## src/rtl/ibex_prefetch_buffer_mq.sv

```systemverilog
// ---------------------------------------------------------------------------
// ibex_prefetch_buffer_mq
//
// Instruction prefetch buffer with multiple outstanding bus requests.
// Fetches sequential words from the address given on the last branch and
// buffers the returned words in a small FIFO. FIFO space is reserved when a
// request is issued, so a response always has somewhere to land.
//
// Parameters
//   NUM_REQS    : maximum granted-but-unanswered bus requests (1..8)
//   FIFO_DEPTH  : fetched-word storage entries (NUM_REQS..16)
//   STOP_ON_ERR : stop issuing after buffering an errored word until a branch
//
// Ports
//   clk_i, rst_i          : clock, synchronous active-high reset
//   req_i                 : fetch enable
//   branch_i, addr_i      : redirect fetch to {addr_i[31:2], 2'b00}
//   valid_o, ready_i      : consumer handshake for the FIFO head
//   rdata_o, addr_o, err_o: head word, its word address and bus error flag
//   instr_*               : request/grant + in-order response bus
//   busy_o                : request pending or responses outstanding
//   outstanding_o         : granted requests not yet answered
//   discard_cnt_o         : saturating count of dropped responses (only when
//                           IBEX_PREFETCH_DISCARD_CNT_EN is defined)
//
// Optional feature macro: IBEX_PREFETCH_DISCARD_CNT_EN
// ---------------------------------------------------------------------------
module ibex_prefetch_buffer_mq #(
    parameter int unsigned NUM_REQS    = 2,
    parameter int unsigned FIFO_DEPTH  = 4,
    parameter bit          STOP_ON_ERR = 1'b1
) (
    input  logic                          clk_i,
    input  logic                          rst_i,
    input  logic                          req_i,
    input  logic                          branch_i,
    input  logic [31:0]                   addr_i,
    output logic                          valid_o,
    input  logic                          ready_i,
    output logic [31:0]                   rdata_o,
    output logic [31:0]                   addr_o,
    output logic                          err_o,
    output logic                          instr_req_o,
    input  logic                          instr_gnt_i,
    output logic [31:0]                   instr_addr_o,
    input  logic [31:0]                   instr_rdata_i,
    input  logic                          instr_err_i,
    input  logic                          instr_rvalid_i,
    output logic                          busy_o,
    output logic [$clog2(NUM_REQS+1)-1:0] outstanding_o
`ifdef IBEX_PREFETCH_DISCARD_CNT_EN
    ,
    output logic [15:0]                   discard_cnt_o
`endif
);

    localparam int unsigned OW  = $clog2(NUM_REQS + 1);
    localparam int unsigned CW  = $clog2(FIFO_DEPTH + 1);
    localparam int unsigned FPW = (FIFO_DEPTH > 1) ? $clog2(FIFO_DEPTH) : 1;
    localparam int unsigned QPW = (NUM_REQS > 1) ? $clog2(NUM_REQS) : 1;
    localparam int unsigned SW  = ((CW > OW) ? CW : OW) + 1;

    // Fetch / request state
    logic              fetch_ok_q;      // a branch has been seen since reset
    logic [31:0]       fetch_addr_q;    // next sequential fetch address
    logic              req_held_q;      // request on the bus awaiting grant
    logic [31:0]       held_addr_q;
    logic              held_disc_q;     // held request was overtaken by a branch
    logic              err_halt_q;

    // In-order tracker of granted requests: address and discard flag
    logic [OW-1:0]       outstanding_q;
    logic [QPW-1:0]      oq_wptr_q;
    logic [QPW-1:0]      oq_rptr_q;
    logic [31:0]         oq_addr_q [NUM_REQS];
    logic [NUM_REQS-1:0] oq_disc_q;
    logic [NUM_REQS-1:0] oq_disc_d;

    // Fetched-word FIFO
    logic [31:0]           fifo_data_q [FIFO_DEPTH];
    logic [31:0]           fifo_addr_q [FIFO_DEPTH];
    logic [FIFO_DEPTH-1:0] fifo_err_q;
    logic [FPW-1:0]        fifo_wptr_q;
    logic [FPW-1:0]        fifo_rptr_q;
    logic [CW-1:0]         fifo_cnt_q;

    logic [31:0] branch_addr;
    logic [31:0] issue_addr;
    logic        space_ok;
    logic        halted;
    logic        new_req;
    logic        grant;
    logic        grant_disc;
    logic        rsp_valid;
    logic        head_disc;
    logic        rsp_push;
    logic        rsp_drop;
    logic        pop;
    logic        unused_addr_lsb;

    function automatic logic [FPW-1:0] fifo_ptr_inc(input logic [FPW-1:0] p);
        if (p == FPW'(FIFO_DEPTH - 1)) begin
            return '0;
        end
        return p + FPW'(1);
    endfunction

    function automatic logic [QPW-1:0] oq_ptr_inc(input logic [QPW-1:0] p);
        if (p == QPW'(NUM_REQS - 1)) begin
            return '0;
        end
        return p + QPW'(1);
    endfunction

    assign unused_addr_lsb = ^addr_i[1:0];

    assign branch_addr = {addr_i[31:2], 2'b00};
    assign issue_addr  = branch_i ? branch_addr : fetch_addr_q;

    // Outstanding requests (including ones that will be discarded) count
    // against FIFO space; a branch empties the FIFO so space is guaranteed.
    assign space_ok = (SW'(fifo_cnt_q) + SW'(outstanding_q)) < SW'(FIFO_DEPTH);
    assign halted   = err_halt_q & ~branch_i;

    // A fresh request is only started when none is held, which keeps the
    // held request's address stable on the bus until it is granted.
    assign new_req = ~req_held_q & req_i & (fetch_ok_q | branch_i) &
                     (outstanding_q < OW'(NUM_REQS)) & (space_ok | branch_i) & ~halted;

    assign instr_req_o  = req_held_q | new_req;
    assign instr_addr_o = req_held_q ? held_addr_q : issue_addr;
    assign grant        = instr_req_o & instr_gnt_i;
    assign grant_disc   = req_held_q & (held_disc_q | branch_i);

    // Responses with nothing outstanding are stray (e.g. pre-reset) and ignored.
    assign rsp_valid = instr_rvalid_i & (outstanding_q != '0);
    assign head_disc = oq_disc_q[oq_rptr_q];
    assign rsp_push  = rsp_valid & ~head_disc & ~branch_i;
    assign rsp_drop  = rsp_valid & (head_disc | branch_i);

    assign valid_o = (fifo_cnt_q != '0);
    assign pop     = valid_o & ready_i & ~branch_i;
    assign rdata_o = fifo_data_q[fifo_rptr_q];
    assign addr_o  = fifo_addr_q[fifo_rptr_q];
    assign err_o   = valid_o & fifo_err_q[fifo_rptr_q];

    assign busy_o        = (outstanding_q != '0) | instr_req_o;
    assign outstanding_o = outstanding_q;

    // A slot being written by this cycle's grant takes the grant's flag;
    // every other slot becomes discarded on a branch.
    for (genvar gi = 0; gi < NUM_REQS; gi++) begin : g_oq_disc
        assign oq_disc_d[gi] = (grant && (oq_wptr_q == QPW'(gi))) ? grant_disc
                                                                  : (oq_disc_q[gi] | branch_i);
    end

    always_ff @(posedge clk_i) begin
        if (rst_i) begin
            fetch_ok_q    <= 1'b0;
            fetch_addr_q  <= '0;
            req_held_q    <= 1'b0;
            held_addr_q   <= '0;
            held_disc_q   <= 1'b0;
            err_halt_q    <= 1'b0;
            outstanding_q <= '0;
            oq_wptr_q     <= '0;
            oq_rptr_q     <= '0;
            oq_disc_q     <= '0;
            fifo_wptr_q   <= '0;
            fifo_rptr_q   <= '0;
            fifo_cnt_q    <= '0;
        end else begin
            fetch_ok_q <= fetch_ok_q | branch_i;

            if (new_req) begin
                fetch_addr_q <= issue_addr + 32'd4;
            end else if (branch_i) begin
                fetch_addr_q <= branch_addr;
            end

            req_held_q <= instr_req_o & ~instr_gnt_i;
            if (instr_req_o) begin
                held_addr_q <= instr_addr_o;
            end
            held_disc_q <= grant_disc;

            outstanding_q <= outstanding_q + OW'(grant) - OW'(rsp_valid);
            if (grant) begin
                oq_wptr_q <= oq_ptr_inc(oq_wptr_q);
            end
            if (rsp_valid) begin
                oq_rptr_q <= oq_ptr_inc(oq_rptr_q);
            end
            oq_disc_q <= oq_disc_d;

            if (branch_i) begin
                err_halt_q <= 1'b0;
            end else if (rsp_push && instr_err_i && STOP_ON_ERR) begin
                err_halt_q <= 1'b1;
            end

            if (branch_i) begin
                fifo_wptr_q <= '0;
                fifo_rptr_q <= '0;
                fifo_cnt_q  <= '0;
            end else begin
                if (rsp_push) begin
                    fifo_wptr_q <= fifo_ptr_inc(fifo_wptr_q);
                end
                if (pop) begin
                    fifo_rptr_q <= fifo_ptr_inc(fifo_rptr_q);
                end
                fifo_cnt_q <= fifo_cnt_q + CW'(rsp_push) - CW'(pop);
            end
        end
    end

    // Storage arrays carry no reset; their contents are qualified by the
    // pointers and counts above.
    always_ff @(posedge clk_i) begin
        if (grant) begin
            oq_addr_q[oq_wptr_q] <= instr_addr_o;
        end
        if (rsp_push) begin
            fifo_data_q[fifo_wptr_q] <= instr_rdata_i;
            fifo_addr_q[fifo_wptr_q] <= oq_addr_q[oq_rptr_q];
            fifo_err_q[fifo_wptr_q]  <= instr_err_i;
        end
    end

`ifdef IBEX_PREFETCH_DISCARD_CNT_EN
    logic [15:0] discard_cnt_q;

    always_ff @(posedge clk_i) begin
        if (rst_i) begin
            discard_cnt_q <= '0;
        end else if (rsp_drop && (discard_cnt_q != 16'hFFFF)) begin
            discard_cnt_q <= discard_cnt_q + 16'd1;
        end
    end

    assign discard_cnt_o = discard_cnt_q;
`else
    logic unused_rsp_drop;
    assign unused_rsp_drop = rsp_drop;
`endif

endmodule

```

## config.mk

```make
export PLATFORM = ihp-sg13g2
export DESIGN_NAME = ibex_prefetch_buffer_mq
export DESIGN_NICKNAME = d
export VERILOG_FILES = /design/src/rtl/ibex_prefetch_buffer_mq.sv
export SDC_FILE = /design/constraint.sdc
export NUM_CORES = 1
export LEC_CHECK = 0
export BUFFER_PORTS_ARGS = -buffer_cell sg13g2_buf_2
export CORE_ASPECT_RATIO = 0.7
export CORE_MARGIN = 25
export CORE_UTILIZATION = 35
export CTS_CLUSTER_DIAMETER = 40
export DETAILED_ROUTE_END_ITERATION = 12
export GPL_TIMING_DRIVEN = 0
export SLEW_MARGIN = 10
export SYNTH_ARGS = -nofsm -noshare
export SYNTH_HDL_FRONTEND = slang
export SYNTH_SLANG_ARGS = --single-unit
export TNS_END_PERCENT = 10
```

## constraint.sdc

```tcl
create_clock -name clk_i -period 1.4 [get_ports clk_i]
set_input_delay 0.21 -clock clk_i [delete_from_list [all_inputs] [get_ports clk_i]]
set_output_delay 0.21 -clock clk_i [all_outputs]
set_load 0.01 [all_outputs]
```

* Yosys cells after proc, flatten, opt, wreduce, memory -nomap -nowiden
Memory sizes are Yosys's and may differ from the RTL's. A register that Yosys moved wholly into a read port is not among the register bits.
Index checks and enable logic that the tools add are counted.
** Storage, ports and cells
- Flip-flop bits (word level) :: 85
- Bits in latches :: 0
- RAM bits :: 320
- ROM bits :: 0
- Bits of input ports :: 72
- Output and inout bits :: 102
- Memories kept :: 3
** Memory list
- fifo_addr_q :: depth 4, bits a word 32, read ports 1, clocked after memory_dff 1, write ports 1, RTL line 81 : logic [31:0] fifo_addr_q [FIFO_DEPTH];
- fifo_data_q :: depth 4, bits a word 32, read ports 1, clocked after memory_dff 1, write ports 1, RTL line 80 : logic [31:0] fifo_data_q [FIFO_DEPTH];
- oq_addr_q :: depth 2, bits a word 32, read ports 1, clocked after memory_dff 1, write ports 1, RTL line 75 : logic [31:0] oq_addr_q [NUM_REQS];
** Cells by class
- Add/sub/neg operators :: 10
- Multiply operators :: 0
- Divide/modulo/power cells :: 0
- Order comparisons :: 6
- Eq/ne operators :: 2
- Shift-type cells :: 0
- Mux-type cells :: 44
- Bitwise logic cells :: 28
- Reductions and logical operators :: 7
** Operator list (number)
- $mux 32 :: 3
- $add 32x3->32 const B :: 1
- $mux 1 :: 30
- $mux 2 :: 8
- $and 1x1->1 :: 15
- $or 1x1->1 :: 7
- $lt 2x3->1 const B :: 2
- $not 1->1 :: 6
- $add 2x1->2 const B :: 2
- $add 3x2->4 :: 1
- $bwmux 4 :: 1
- $eq 2x2->1 const B :: 2
- $logic_and 1x1->1 :: 4
- $lt 4x3->1 const B :: 1
- $add 3x1->3 :: 1
- $reduce_bool 3->1 :: 1
- $sub 3x1->3 :: 1
- $add 1x1->1 const B :: 2
- $add 2x1->2 :: 1
- $bmux 1 s2 :: 1
- $demux 1 s2 :: 1
- $ge 2x1->1 const B :: 1
- $lt 1x2->1 const B :: 1
- $lt 2x2->1 const B :: 1
- 3 further kinds :: 3

* Depth between registers and ports, before layout
Gate-level depths: netlist of the first run.
- Depth in word-level cells :: 11
- Depth in mapped cells :: 10

* Worst setup path after synthesis of the first run
No wires, ideal clock.
- Path type :: input to register
- Start point :: in branch_i
- End point :: reg fetch_addr_q[28]
- Arrival :: 1.271 ns
- Required time :: 1.273 ns
- Setup slack :: 0.002 ns
- Cell stages on the path :: 9
- Buffers on the path :: 3
- Cell sequence :: buf_16 -> nand2b_2 -> o21ai_1 -> buf_8 -> nand3_1 -> buf_4 -> nor4_2 -> and3_1 -> nor3_2
** Between the ends
- Cells in the longest elaborated chain, start to end :: 6
- Elaborated cells on any way between the ends :: 12
- Classes of those cells :: 1 x add/sub; 2 x mux; 9 x bitwise
** Ends and longest elaborated chain
- start, declared :: RTL line 36 : input logic branch_i,
- branches (longest 5 deep; another with $add 32x3->32)
- $mux 32 * :: RTL line 175 : if (new_req) begin
- end signal, assigned :: RTL line 176 : fetch_addr_q <= issue_addr + 32'd4;
- end signal, assigned :: RTL line 178 : fetch_addr_q <= branch_addr;
- end, declared :: RTL line 65 : logic [31:0] fetch_addr_q;
Every way passes the cells marked *.
A chain may end at the register's enable or synchronous reset.

* Worst setup path after layout of the first run
- Start point :: reg outstanding_q[0], in the netlist outstanding_o[0]
- End point :: out busy_o
** Between the ends
- Cells in the longest elaborated chain, start to end :: 7
- Elaborated cells on any way between the ends :: 10
- Classes of those cells :: 1 x add/sub; 2 x order compare; 6 x bitwise; 1 x reduce/logical
** Ends and longest elaborated chain
- start, declared :: RTL line 72 : logic [OW-1:0] outstanding_q;
- start signal, assigned :: RTL line 187 : outstanding_q <= outstanding_q + OW'(grant) - OW'(rsp_valid);
- $add 3x2->4 :: RTL line 122 : assign space_ok = (SW'(fifo_cnt_q) + SW'(outstanding_q)) < SW'(FIFO_DEPTH);
- $lt 4x3->1 :: RTL line 122
- $or 1x1->1 :: RTL line 128 : (outstanding_q < OW'(NUM_REQS)) & (space_ok | branch_i) & ~halted;
- $and 1x1->1 (2 in series) :: RTL line 128
- $or 1x1->1 :: RTL line 130 : assign instr_req_o = req_held_q | new_req;
- $or 1x1->1 * :: RTL line 147 : assign busy_o = (outstanding_q != '0) | instr_req_o;
- end, declared :: RTL line 49 : output logic busy_o,
Mark *: on every way between the ends. The rest lies on a longest branch, timed or not.

==> metrics.md, run 1 <==
| Metric | Value |
|---|---|
| Worst R2R Path Depth | `13` |
| Switching fraction of total power | `18.5%` |
| Depth of the worst hold-timing path | `2` |
| Synth-to-Final Area Change | `47.7%` |
| Critical path type | `reg -> out` |
| Sequential-to-total area share from yosys stat | `57.9%` |
| CTS H-tree lvls | `4` |
| Critical path required time | `1.19 ns` |
| Sum of routed wire length over all layers | `85,900 um` |
| Unique cell type count in the Yosys netlist | `36` |
| Number of standard cells after synthesis | `1,685` |
| Sequential cell fraction of total power | `44.9%` |
| Startpoint of the most critical register-to-register path | `outstanding_o[0]` |
| Worst EP arrival | `1.47 ns` |
| Reg clk slew, reported paths | `0.02 ns` |
| Critical path peak fanout | `5` |
| Length of the first detailed-routing pass in iterations | `5` |
| Pins Over Slew Limit | `0` |
| Average instance area after synthesis | `20.5 um^2` |
| Hold path start | `instr_rdata_i[14]` |
| Final Hold Slack | `0.0911 ns` |
| Static leakage | `3.43 uW` |
| Post-Synthesis Cell Area | `34,500 um^2` |
| Layout cell share with drive strength beyond 1 | `23.4%` |
| Hold Crit Class | `in -> reg` |
| Horizontal die dimension | `426 um` |
| Crit path capture type | `output pin` |
| Die area | `133,000 um^2` |
| Seq cells post-synth | `408` |
| RR Endpoint | `fetch_addr_q[28]` |
| Cells taking the most area after synthesis | `sg13g2_dfrbpq_1, sg13g2_mux2_1, sg13g2_mux4_1` |
| Cell at the root of the clock tree | `sg13g2_buf_16` |
| Power Dens Cells | `783 nW/um^2` |
| Share of total power in the clock network | `45.1%` |
| Global-route usage over all layers | `8.05%` |
| Number of nets in the final layout | `2,666` |
| Number of hold-slack violations in the final timing report | `0` |
| Max_cap viols | `0` |
| Maximum number of buffers from clock root to sink | `3` |
| Number of core rows | `69` |
| Final Critical Period | `1.68 ns` |
| First DRT Iteration DRCs | `970` |
| Final setup violating endpoints | `378` |
| Detailed-route via count | `15,200` |
| Normalized max-slew margin | `85.4%` |
| Pin count of the biggest net entering global routing | `17` |
| Maximum clock skew at final layout | `0.0116 ns` |
| Startpoint type of the worst setup path | `flop` |
| Remaining antenna violation count after routing | `0` |
| Hold buffer count at CTS | `0` |
| Worst reg2reg setup slack | `-0.28 ns` |
| Final worst-path setup slack | `-0.282 ns` |
| Violations in the final reports | `max-fanout violations, negative setup slack` |
| HPWL after detailed placement | `61,900 um` |
| Core area | `97,800 um^2` |
| Clk sink count | `408` |
| # diodes | `0` |
| Tapcell Cnt | `0` |
| Total clock buffers created by CTS | `99` |
| Max Clock Freq | `595 MHz` |
| Via/cell ratio | `5.68` |
| Period utilization | `120%` |
| Starting density of the core | `35.3%` |
| Power spent charging and discharging nets | `7400 uW` |
| Clock tree from TritonCTS | `done` |
| PortBufs | `163` |
| Number of max-fanout violations in the final report | `1` |
| Power consumption | `39,900 uW` |
| Ys Warns | `1` |
| Setup repair after global routing missed its margin | `true` |
| Number of I/O pins | `174` |
| Endpoint of the worst hold path | `fifo_data_q[3][14]` |
| Peak VDD IR | `13.6 mV` |
| Overall die height | `313 um` |
| Share of the synthesized area in the top cell type | `57.9%` |
| Antenna violations before repair | `0` |
| Dominant cell type by area after synthesis | `sg13g2_dfrbpq_1` |
| DR WL/cell | `32.2 um` |
| Status | `finished, violations left` |
| Number of remaining DRC errors | `0` |
| First-pass GRT wire length | `125,000 um` |
| Number of global-route vias before repair | `16,100` |
| Global placer's final weighted congestion | `0.484` |
| Measured slew at the worst slew-check pin | `0.367 ns` |
| GRT Residual Overflow | `0` |
| Insertion delay to the later sink of the worst-skew pair | `0.33 ns` |
| P_int | `32,500 uW` |
| Logic gate share of total power | `10.0%` |
-- how the worst max path moves through the flow --
stage,from,endpoint,slack (ns),cells past startpoint
floorplan,branch_i,fetch_addr_q[28],0.002,9
global placement,flop,addr_o[30],-0.53,5
detailed placement,branch_i,fifo_addr_q[0][23],-0.84,11
CTS,outstanding_o[0],fetch_addr_q[19],-0.25,15
global route,outstanding_o[0],instr_req_o,-0.36,9
finish,outstanding_o[0],busy_o,-0.28,9
-- power by group through the flow --
| stage | sequential (uW) | combinational (uW) | clock, uW |
|---|---|---|---|
| global placement | 18000 | 3480 | 0 |
| CTS | 17900 | 3880 | 18100 |
| detailed placement | 18000 | 3590 | 0 |
| floorplan | 17900 | 2120 | 0 |
| finish | 17900 | 3990 | 18000 |
| global route | 18000 | 4410 | 18600 |
-- sequential cells by signal, summed over array words and instances (netlist names), named ones only --
signal         count
fetch_addr_q      32
oq_addr_q         64
fifo_addr_q      128
fifo_cnt_q         3
oq_wptr_q          1
oq_rptr_q          1
req_held_q         1
err_halt_q         1
fetch_ok_q         1
fifo_err_q         4
held_disc_q        1
fifo_wptr_q        2
fifo_data_q      128
oq_disc_q          2
outstanding_o      2
fifo_rptr_q        2
held_addr_q       32
-- cell usage after synthesis --
library cell,count
sg13g2_and4_1,4
sg13g2_buf_16,1
sg13g2_and3_1,7
sg13g2_tiehi,1
sg13g2_inv_2,1
sg13g2_nand2b_2,2
sg13g2_nor4_2,2
sg13g2_inv_1,44
sg13g2_nor3_1,10
sg13g2_o21ai_1,213
sg13g2_nor2b_1,37
sg13g2_buf_2,59
sg13g2_mux4_1,65
sg13g2_or3_1,3
sg13g2_nand4_1,13
sg13g2_nand2_1,249
sg13g2_a21o_1,6
sg13g2_dfrbpq_1,408
sg13g2_nand3b_1,4
sg13g2_nor2_1,67
sg13g2_or2_1,2
sg13g2_buf_1,67
sg13g2_nor3_2,3
sg13g2_mux2_1,159
sg13g2_nor4_1,10
sg13g2_xnor2_1,11
sg13g2_xor2_1,11
sg13g2_nand3_1,23
sg13g2_a21oi_1,121
sg13g2_buf_8,2
sg13g2_and2_1,15
sg13g2_buf_4,18
sg13g2_or4_1,3
sg13g2_nor2_2,1
sg13g2_nand2b_1,38
sg13g2_a22oi_1,5
-- routing by layer --
layer | vias up | track usage (%) | wire length, um
Metal1 | 7728 | - | -
Metal2 | 7020 | 19.2 | 44700
Metal3 | 393 | 13.4 | 38200
Metal4 | 15 | 0.210 | 2870
Metal5 | - | 0 | 144
-- layout by cell type, fill, tap and decap left out, types with 26 or more instances in the layout --
| cell type | count |
|---|---|
| sg13g2_nand2b_1 | 37 |
| sg13g2_inv_2 | 26 |
| sg13g2_buf_1 | 145 |
| sg13g2_dfrbpq_1 | 398 |
| sg13g2_buf_8 | 116 |
| sg13g2_buf_4 | 32 |
| sg13g2_inv_1 | 54 |
| sg13g2_mux2_1 | 159 |
| sg13g2_tiehi | 408 |
| sg13g2_nor2_1 | 61 |
| sg13g2_buf_16 | 181 |
| sg13g2_nor2b_1 | 36 |
| sg13g2_mux4_1 | 65 |
| sg13g2_o21ai_1 | 213 |
| sg13g2_a21oi_1 | 111 |
| sg13g2_buf_2 | 204 |
| sg13g2_nand2_1 | 239 |
-- cell type report --
type                       count  area, um^2
fill                        5031       46800
sequential                   408       20000
multi-input combinational   1084       13100
timing repair buffer         414        6110
clock buffer                 130        5660
tie                          408        2960
buffer                       134        2550
clock inverter                44         316
inverter                      45         272
-- metrics by stage --
stage	setup WS (ns)	cells	util (%)	area, um^2	TNS, ns
3_3_place_gp	-0.532	2255	39.9	39000	-122.99
6_report	-0.282	2667	52.2	51000	-28.94
4_1_cts	-0.247	2646	50.7	49600	-15.49
2_1_floorplan	0.00196	2092	-	37500	0
3_5_place_dp	-0.843	2364	40.7	39800	-274.88
5_1_grt	-0.363	2667	52.2	51000	-64.91
-- timing repair --
item,4_1_cts,5_1_grt
endpoints found under the setup margin,487,448
setup buffers,116,43
pin swaps,53,28
resized for setup,416,145
gates cloned,0,0
-- cell families (layout without fill, tap and decap cells) --
kind of cell	after synthesis	count (layout)	synth area share, %
AOI/OAI and AO/OA	345	345	9.15
other	1	408	0.0210
DFF	408	408	57.9
muxes	224	224	15.5
xor gates and xnor gates	22	22	0.924
and+or+nand+nor	493	493	11.8
buffers and inverters	192	767	4.70
-- critical path, stage by stage (launching register included) --
cell and delay (ns):
sg13g2_dfrbpq_2 0.22, sg13g2_nand3_1 0.11, sg13g2_buf_4 0.11, sg13g2_nand3_1 0.08
sg13g2_a21oi_2 0.11, sg13g2_nor2_2 0.17, sg13g2_inv_8 0.06, sg13g2_nor2_2 0.07
sg13g2_nand2b_1 0.10, sg13g2_buf_2 0.11
(Power assumes the default switching activity.)
==> run 2, diff against run 1 <==
TNS_END_PERCENT = 50   (was 10)
==> metrics.md, run 2 (synthesis results as in run 1) <==
| Metric | Value |
|---|---|
| Sum of routed wire length over all layers | `94,300 um (+9.8%)` |
| Period utilization | `124% (+3.8 points)` |
| Post-Route Utilization | `55.3% (+3.1 points)` |
| Cell at the root of the clock tree | `sg13g2_buf_16` |
| Static leakage | `3.34 uW (-2.8%)` |
| Synth-to-Final Area Change | `56.4%` |
| PortBufs | `163 (unchanged)` |
| Maximum clock skew at final layout | `0.0133 ns (+0.00167 ns)` |
| Hold Crit Class | `in -> reg` |
| Launching instance or port of the critical path | `outstanding_o[0]` |
| Normalized max-slew margin | `86.4% (+1.1 points)` |
| Startpoint of the most critical register-to-register path | `outstanding_o[0]` |
| Final worst-path setup slack | `-0.335 ns (-0.0531 ns)` |
| Measured slew at the worst slew-check pin | `0.341 ns (-0.0265 ns)` |
| First DRT Iteration DRCs | `1,234 (+27%)` |
| Clock tree from TritonCTS | `done` |
| Startpoint type of the worst setup path | `flop` |
| Maximum number of buffers from clock root to sink | `3 (unchanged)` |
| Hold buffer count at CTS | `0 (unchanged)` |
| Layout cell share with drive strength beyond 1 | `25.0% (+1.5 points)` |
| Worst reg2reg setup slack | `-0.33 ns (-0.05 ns)` |
| HPWL after detailed placement | `61,900 um (unchanged)` |
| Number of hold-slack violations in the final timing report | `0 (unchanged)` |
| Max_cap viols | `0 (unchanged)` |
| Remaining antenna violation count after routing | `0 (unchanged)` |
| Critical path peak fanout | `8 (+3)` |
| End point of the critical path | `fetch_addr_q[24]` |
| Reg clk slew, reported paths | `0.02 ns (about the same)` |
| Most common library cell in the layout ignoring fill and taps | `sg13g2_tiehi` |
| Crit path capture type | `flop` |
| Clk sink count | `408 (unchanged)` |
| Global placer's final weighted congestion | `0.484 (unchanged)` |
| Horizontal die dimension | `426 um (unchanged)` |
| Detailed-route via count | `16,200 (+7.0%)` |
| Metal4 usage in global routing | `0.260% (+0.050 points)` |
| Number of max-fanout violations in the final report | `1 (unchanged)` |
| First-pass GRT wire length | `131,000 um (+5.4%)` |
| Critical path type | `reg -> reg` |
| Violations in the final reports | `max-fanout violations, negative setup slack` |
| Critical path required time | `1.59 ns (+0.40 ns)` |
| Global routing usage on Metal3 | `13.7% (+0.29 points)` |
| Setup repair after global routing missed its margin | `true` |
| Global-route usage over all layers | `8.50% (+0.45 points)` |
| Core area | `97,800 um^2 (unchanged)` |
| Final setup violating endpoints | `420 (+11%)` |
| Overall die height | `313 um (unchanged)` |
| Fraction of Metal2 tracks used by global routing | `20.8% (+1.6 points)` |
| Max Clock Freq | `576 MHz (-3.1%)` |
| Die area | `133,000 um^2 (unchanged)` |
| Number of nets in the final layout | `2,791 (+4.7%)` |
| GRT Residual Overflow | `0 (unchanged)` |
| Power Dens Cells | `748 nW/um^2 (-4.5%)` |
| Antenna violations before repair | `0 (unchanged)` |
| Most frequent cells in the layout | `sg13g2_tiehi, sg13g2_dfrbpq_1, sg13g2_buf_16, sg13g2_buf_1, sg13g2_nand2_1` |
| Power consumption | `40,400 uW (+1.2%)` |
| Regs by FF count | `fifo_addr_q x128, fifo_data_q x128, oq_addr_q x64` |
| Number of remaining DRC errors | `0 (unchanged)` |
| # diodes | `0 (unchanged)` |
| Length of the first detailed-routing pass in iterations | `7 (+2)` |
| Via/cell ratio | `5.81 (+2.2%)` |
| CTS H-tree lvls | `4 (unchanged)` |
| Peak VDD IR | `21.6 mV (+59%)` |
| Status | `finished, violations left` |
| DR WL/cell | `33.8 um (+4.8%)` |
| Number of core rows | `69 (unchanged)` |
| GR peak layer | `Metal2` |
| Pin count of the biggest net entering global routing | `17 (unchanged)` |
| Total clock buffers created by CTS | `99 (unchanged)` |
| Pins Over Slew Limit | `0 (unchanged)` |
| Tapcell Cnt | `0 (unchanged)` |
| Insertion delay to the later sink of the worst-skew pair | `0.34 ns (about the same)` |
| Number of global-route vias before repair | `16,800 (+4.3%)` |
| Starting density of the core | `35.3% (unchanged)` |
| Number of I/O pins | `174 (unchanged)` |
| Worst EP arrival | `1.92 ns (+0.45 ns)` |
| RR Endpoint | `fetch_addr_q[24]` |
| Worst R2R Path Depth | `12 (-1)` |
| Final Critical Period | `1.73 ns (+0.0531 ns)` |
[run 2: cell count changes in the layout (fill, tap and decap cells not counted), moves of 2 or more]
cell	change
sg13g2_buf_1	+89
sg13g2_buf_4	-3
sg13g2_mux2_2	+2
sg13g2_a21oi_1	-6
sg13g2_nand2_1	-18
sg13g2_nand2_2	+18
sg13g2_buf_16	+53
sg13g2_mux2_1	-2
sg13g2_inv_2	+6
sg13g2_a21oi_2	+6
sg13g2_inv_1	-7
sg13g2_buf_2	-15
[run 2: power by group]
part	total, uW	internal [uW]	switching, uW
Clock	18100	13000	5040
Sequential	18000	17500	446
Combinational	4380	2220	2150
[run 2: layout make-up]
class,count,area (um^2)
fill,4726,43700
sequential,408,20000
multi-input combinational,1084,13300
timing repair buffer,548,8630
clock buffer,130,5660
tie,408,2960
buffer,125,2920
clock inverter,44,316
inverter,45,288
[run 2: critical path, stage by stage (launching register included)]
cell	delay, ns
sg13g2_dfrbpq_2	0.21
sg13g2_nand3_1	0.07
sg13g2_buf_4	0.11
sg13g2_buf_1	0.10
sg13g2_buf_8	0.08
sg13g2_buf_1	0.06
sg13g2_nand2b_2	0.10
sg13g2_nand4_1	0.23
sg13g2_buf_4	0.15
sg13g2_buf_16	0.09
sg13g2_nor4_2	0.14
sg13g2_xnor2_1	0.14
sg13g2_nor2_1	0.11
[run 2: layer usage]
metal,routed length (um),vias up
Metal1,-,7996
Metal2,49300,7549
Metal3,40000,651
Metal4,4800,27
Metal5,191,-
[run 2: metrics by stage]
stage	cells	hold slack (ns)	worst slack, ns	TNS (ns)	area [um^2]
finish	2792	0.0943	-0.335	-56.53	54000
global placement	2255	0.266	-0.532	-122.99	39000
CTS	2801	0.0288	-0.244	-22.00	51700
detailed placement	2364	0.266	-0.843	-274.88	39800
global route	2792	0.0255	-0.379	-84.16	54000
floorplan	2092	0.255	0.00196	0	37500
[run 2: worst min-delay path by stage]
stage | from | endpoint | slack (ns) | cells after the start
final | instr_rdata_i[14] | fifo_data_q[3][14] | 0.09 | 2
after global routing | instr_rdata_i[14] | fifo_data_q[3][14] | 0.03 | 2
after CTS | instr_rdata_i[14] | fifo_data_q[3][14] | 0.03 | 2
after detailed placement | fetch_addr_q[0] | fetch_addr_q[0] | 0.27 | 1
after global placement | fetch_addr_q[1] | fetch_addr_q[1] | 0.27 | 1
after floorplan | fetch_addr_q[0] | fetch_addr_q[0] | 0.25 | 1
[run 2: repair_timing]
action	CTS	global route
setup buffers	282	92
pin swaps	64	60
setup endpoints to repair	487	459
resized for setup	492	254
==> run 3, diff against run 2 <==
SKIP_CTS_REPAIR_TIMING = 1   (was not set)
==> metrics.md, run 3 (synthesis results as in run 1) <==
| Metric | Value |
|---|---|
| Number of global-route vias before repair | `15,400 (-7.9%)` |
| P_int | `32,500 uW (-0.73%)` |
| Overall die height | `313 um (unchanged)` |
| Layout cell share with drive strength beyond 1 | `23.0% (-2.0 points)` |
| Power Dens Cells | `789 nW/um^2 (+5.5%)` |
| Dpl cells | `2,364 (unchanged)` |
| Max_cap viols | `0 (unchanged)` |
| Core area | `97,800 um^2 (unchanged)` |
| Tapcell Cnt | `0 (unchanged)` |
| Number of core rows | `69 (unchanged)` |
| PortBufs | `163 (unchanged)` |
| Status | `finished, violations left` |
| Final worst-path setup slack | `-0.270 ns (+0.0651 ns)` |
| Maximum clock skew at final layout | `0.0158 ns (+0.00253 ns)` |
| Pin count of the biggest net entering global routing | `17 (unchanged)` |
| Hold Crit Class | `in -> reg` |
| Via/cell ratio | `5.66 (-2.6%)` |
| Logic gate share of total power | `10.0% (-0.8 points)` |
| Global placer's final weighted congestion | `0.484 (unchanged)` |
| Switching fraction of total power | `18.5% (-0.43 points)` |
| Number of max-fanout violations in the final report | `1 (unchanged)` |
| Most frequent cells in the layout | `sg13g2_tiehi, sg13g2_dfrbpq_1, sg13g2_nand2_1` |
| Crit path capture type | `output pin` |
| Critical path required time | `1.19 ns (-0.40 ns)` |
| Number of nets in the final layout | `2,652 (-5.0%)` |
| Insertion delay to the later sink of the worst-skew pair | `0.34 ns (about the same)` |
| Detailed-route via count | `15,000 (-7.5%)` |
| Maximum number of buffers from clock root to sink | `3 (unchanged)` |
| Final setup violating endpoints | `354 (-16%)` |
| Final Hold Slack | `0.0909 ns (-0.00334 ns)` |
| Starting density of the core | `35.3% (unchanged)` |
| Startpoint type of the worst setup path | `flop` |
| Die area | `133,000 um^2 (unchanged)` |
| Sequential cell fraction of total power | `45.0% (+0.5 points)` |
| Max Clock Freq | `599 MHz (+3.9%)` |
| Period utilization | `119% (-4.7 points)` |
| Measured slew at the worst slew-check pin | `0.322 ns (-0.0185 ns)` |
| Power spent charging and discharging nets | `7370 uW (-3.5%)` |
| Length of the first detailed-routing pass in iterations | `4 (-3)` |
| Normalized max-slew margin | `87.2% (+0.74 points)` |
| Remaining antenna violation count after routing | `0 (unchanged)` |
| Horizontal die dimension | `426 um (unchanged)` |
| Fillers | `5,107 (+8.1%)` |
| Clock tree from TritonCTS | `done` |
| Reg clk slew, reported paths | `0.02 ns (about the same)` |
| Violations in the final reports | `max-fanout violations, negative setup slack` |
| # diodes | `0 (unchanged)` |
| Number of hold-slack violations in the final timing report | `0 (unchanged)` |
| Peak VDD IR | `15.5 mV (-28%)` |
| Antenna violations before repair | `0 (unchanged)` |
| Total clock buffers created by CTS | `99 (unchanged)` |
| Final Non-Filler Cells | `2,653 (-5.0%)` |
| CTS H-tree lvls | `4 (unchanged)` |
| First DRT Iteration DRCs | `878 (-29%)` |
| Critical path type | `reg -> out` |
| Number of I/O pins | `174 (unchanged)` |
| Share of total power in the clock network | `45.0% (+0.3 points)` |
| Clk sink count | `408 (unchanged)` |
| Worst EP arrival | `1.46 ns (-0.46 ns)` |
| Critical path peak fanout | `6 (-2)` |
| HPWL after detailed placement | `61,900 um (unchanged)` |
| Final Critical Period | `1.67 ns (-0.0651 ns)` |
| Static leakage | `3.44 uW (+3.2%)` |
| Global-route usage over all layers | `7.68% (-0.82 points)` |
| Setup repair after global routing missed its margin | `true` |
| First-pass GRT wire length | `119,000 um (-9.7%)` |
| GRT Residual Overflow | `0 (unchanged)` |
| Pins Over Slew Limit | `0 (unchanged)` |
| Synth-to-Final Area Change | `46.4%` |
| Regs by FF count | `fifo_addr_q x128, fifo_data_q x128, oq_addr_q x64` |
| DR WL/cell | `31.4 um (-7.1%)` |
| Number of remaining DRC errors | `0 (unchanged)` |
| Sum of routed wire length over all layers | `83,300 um (-12%)` |
| Most common library cell in the layout ignoring fill and taps | `sg13g2_tiehi` |
| Cell at the root of the clock tree | `sg13g2_buf_16` |
## run 3: cell count changes in the layout (fill, tap and decap cells not counted), moves of 4 or more
cell	before	now
sg13g2_a21oi_1	105	100
sg13g2_a21oi_2	16	21
sg13g2_buf_1	234	150
sg13g2_buf_16	234	175
sg13g2_buf_2	189	197
sg13g2_buf_8	117	113
sg13g2_nand2_1	221	241
sg13g2_nand2_2	28	8
sg13g2_nor3_1	5	10
sg13g2_nor3_2	8	3
## run 3: power by group through the flow
stage	Sequential, uW	Clock, uW	Combinational, uW
2_1_floorplan	17900	0	2120
3_3_place_gp	18000	0	3480
3_5_place_dp	18000	0	3590
4_1_cts	17900	18100	3620
5_1_grt	18000	18600	4390
6_report	18000	18000	3980
## run 3: per-layer routing
layer | GRT usage [%] | vias up | wire (um)
Metal1 | - | 7717 | -
Metal5 | 0.0555 | - | 294
Metal3 | 13.1 | 340 | 37300
Metal4 | 0.0722 | 23 | 2020
Metal2 | 18.0 | 6929 | 43600
## run 3: cell type report
type | count | area, um^2 | area share (%)
Multi-Input combinational cell | 1084 | 13100 | 26.0
Clock buffer | 130 | 5660 | 11.2
Timing Repair Buffer | 402 | 6010 | 11.9
Sequential cell | 408 | 20000 | 39.5
Buffer | 132 | 2230 | 4.40
Clock inverter | 44 | 316 | 0.624
Inverter | 45 | 278 | 0.549
Tie cell | 408 | 2960 | 5.85
## run 3: worst paths after layout
check	depth (start not counted)	startpoint	end	slack (ns)
worst max-delay path	11	outstanding_o[0]	busy_o	-0.27
worst max register to register	12	outstanding_o[1]	fifo_addr_q[2][24]	-0.20
worst min register to register	2	oq_addr_q[0][5]	oq_addr_q[0][5]	0.28
worst min-delay path	2	instr_rdata_i[14]	fifo_data_q[3][14]	0.09
## run 3: critical path: stages, from the launching register on
cell,delay (ns)
sg13g2_dfrbpq_2,0.19
sg13g2_buf_8,0.08
sg13g2_nand3_1,0.09
sg13g2_buf_4,0.11
sg13g2_nand3_1,0.05
sg13g2_a21oi_2,0.10
sg13g2_nor2_2,0.09
sg13g2_buf_8,0.10
sg13g2_inv_8,0.03
sg13g2_nor2_2,0.07
sg13g2_nand2b_1,0.10
sg13g2_buf_2,0.11
## run 3: metrics by stage
stage,utilization [%],worst slack (ns),cell area (um^2),total power [uW],setup TNS (ns)
2_1_floorplan,-,0.00196,37500,20000,0
3_3_place_gp,39.9,-0.532,39000,21500,-122.99
3_5_place_dp,40.7,-0.843,39800,21600,-274.88
4_1_cts,46.8,-1.16,45700,39600,-254.66
5_1_grt,51.7,-0.372,50600,41000,-66.98
6_report,51.7,-0.270,50600,39900,-30.09
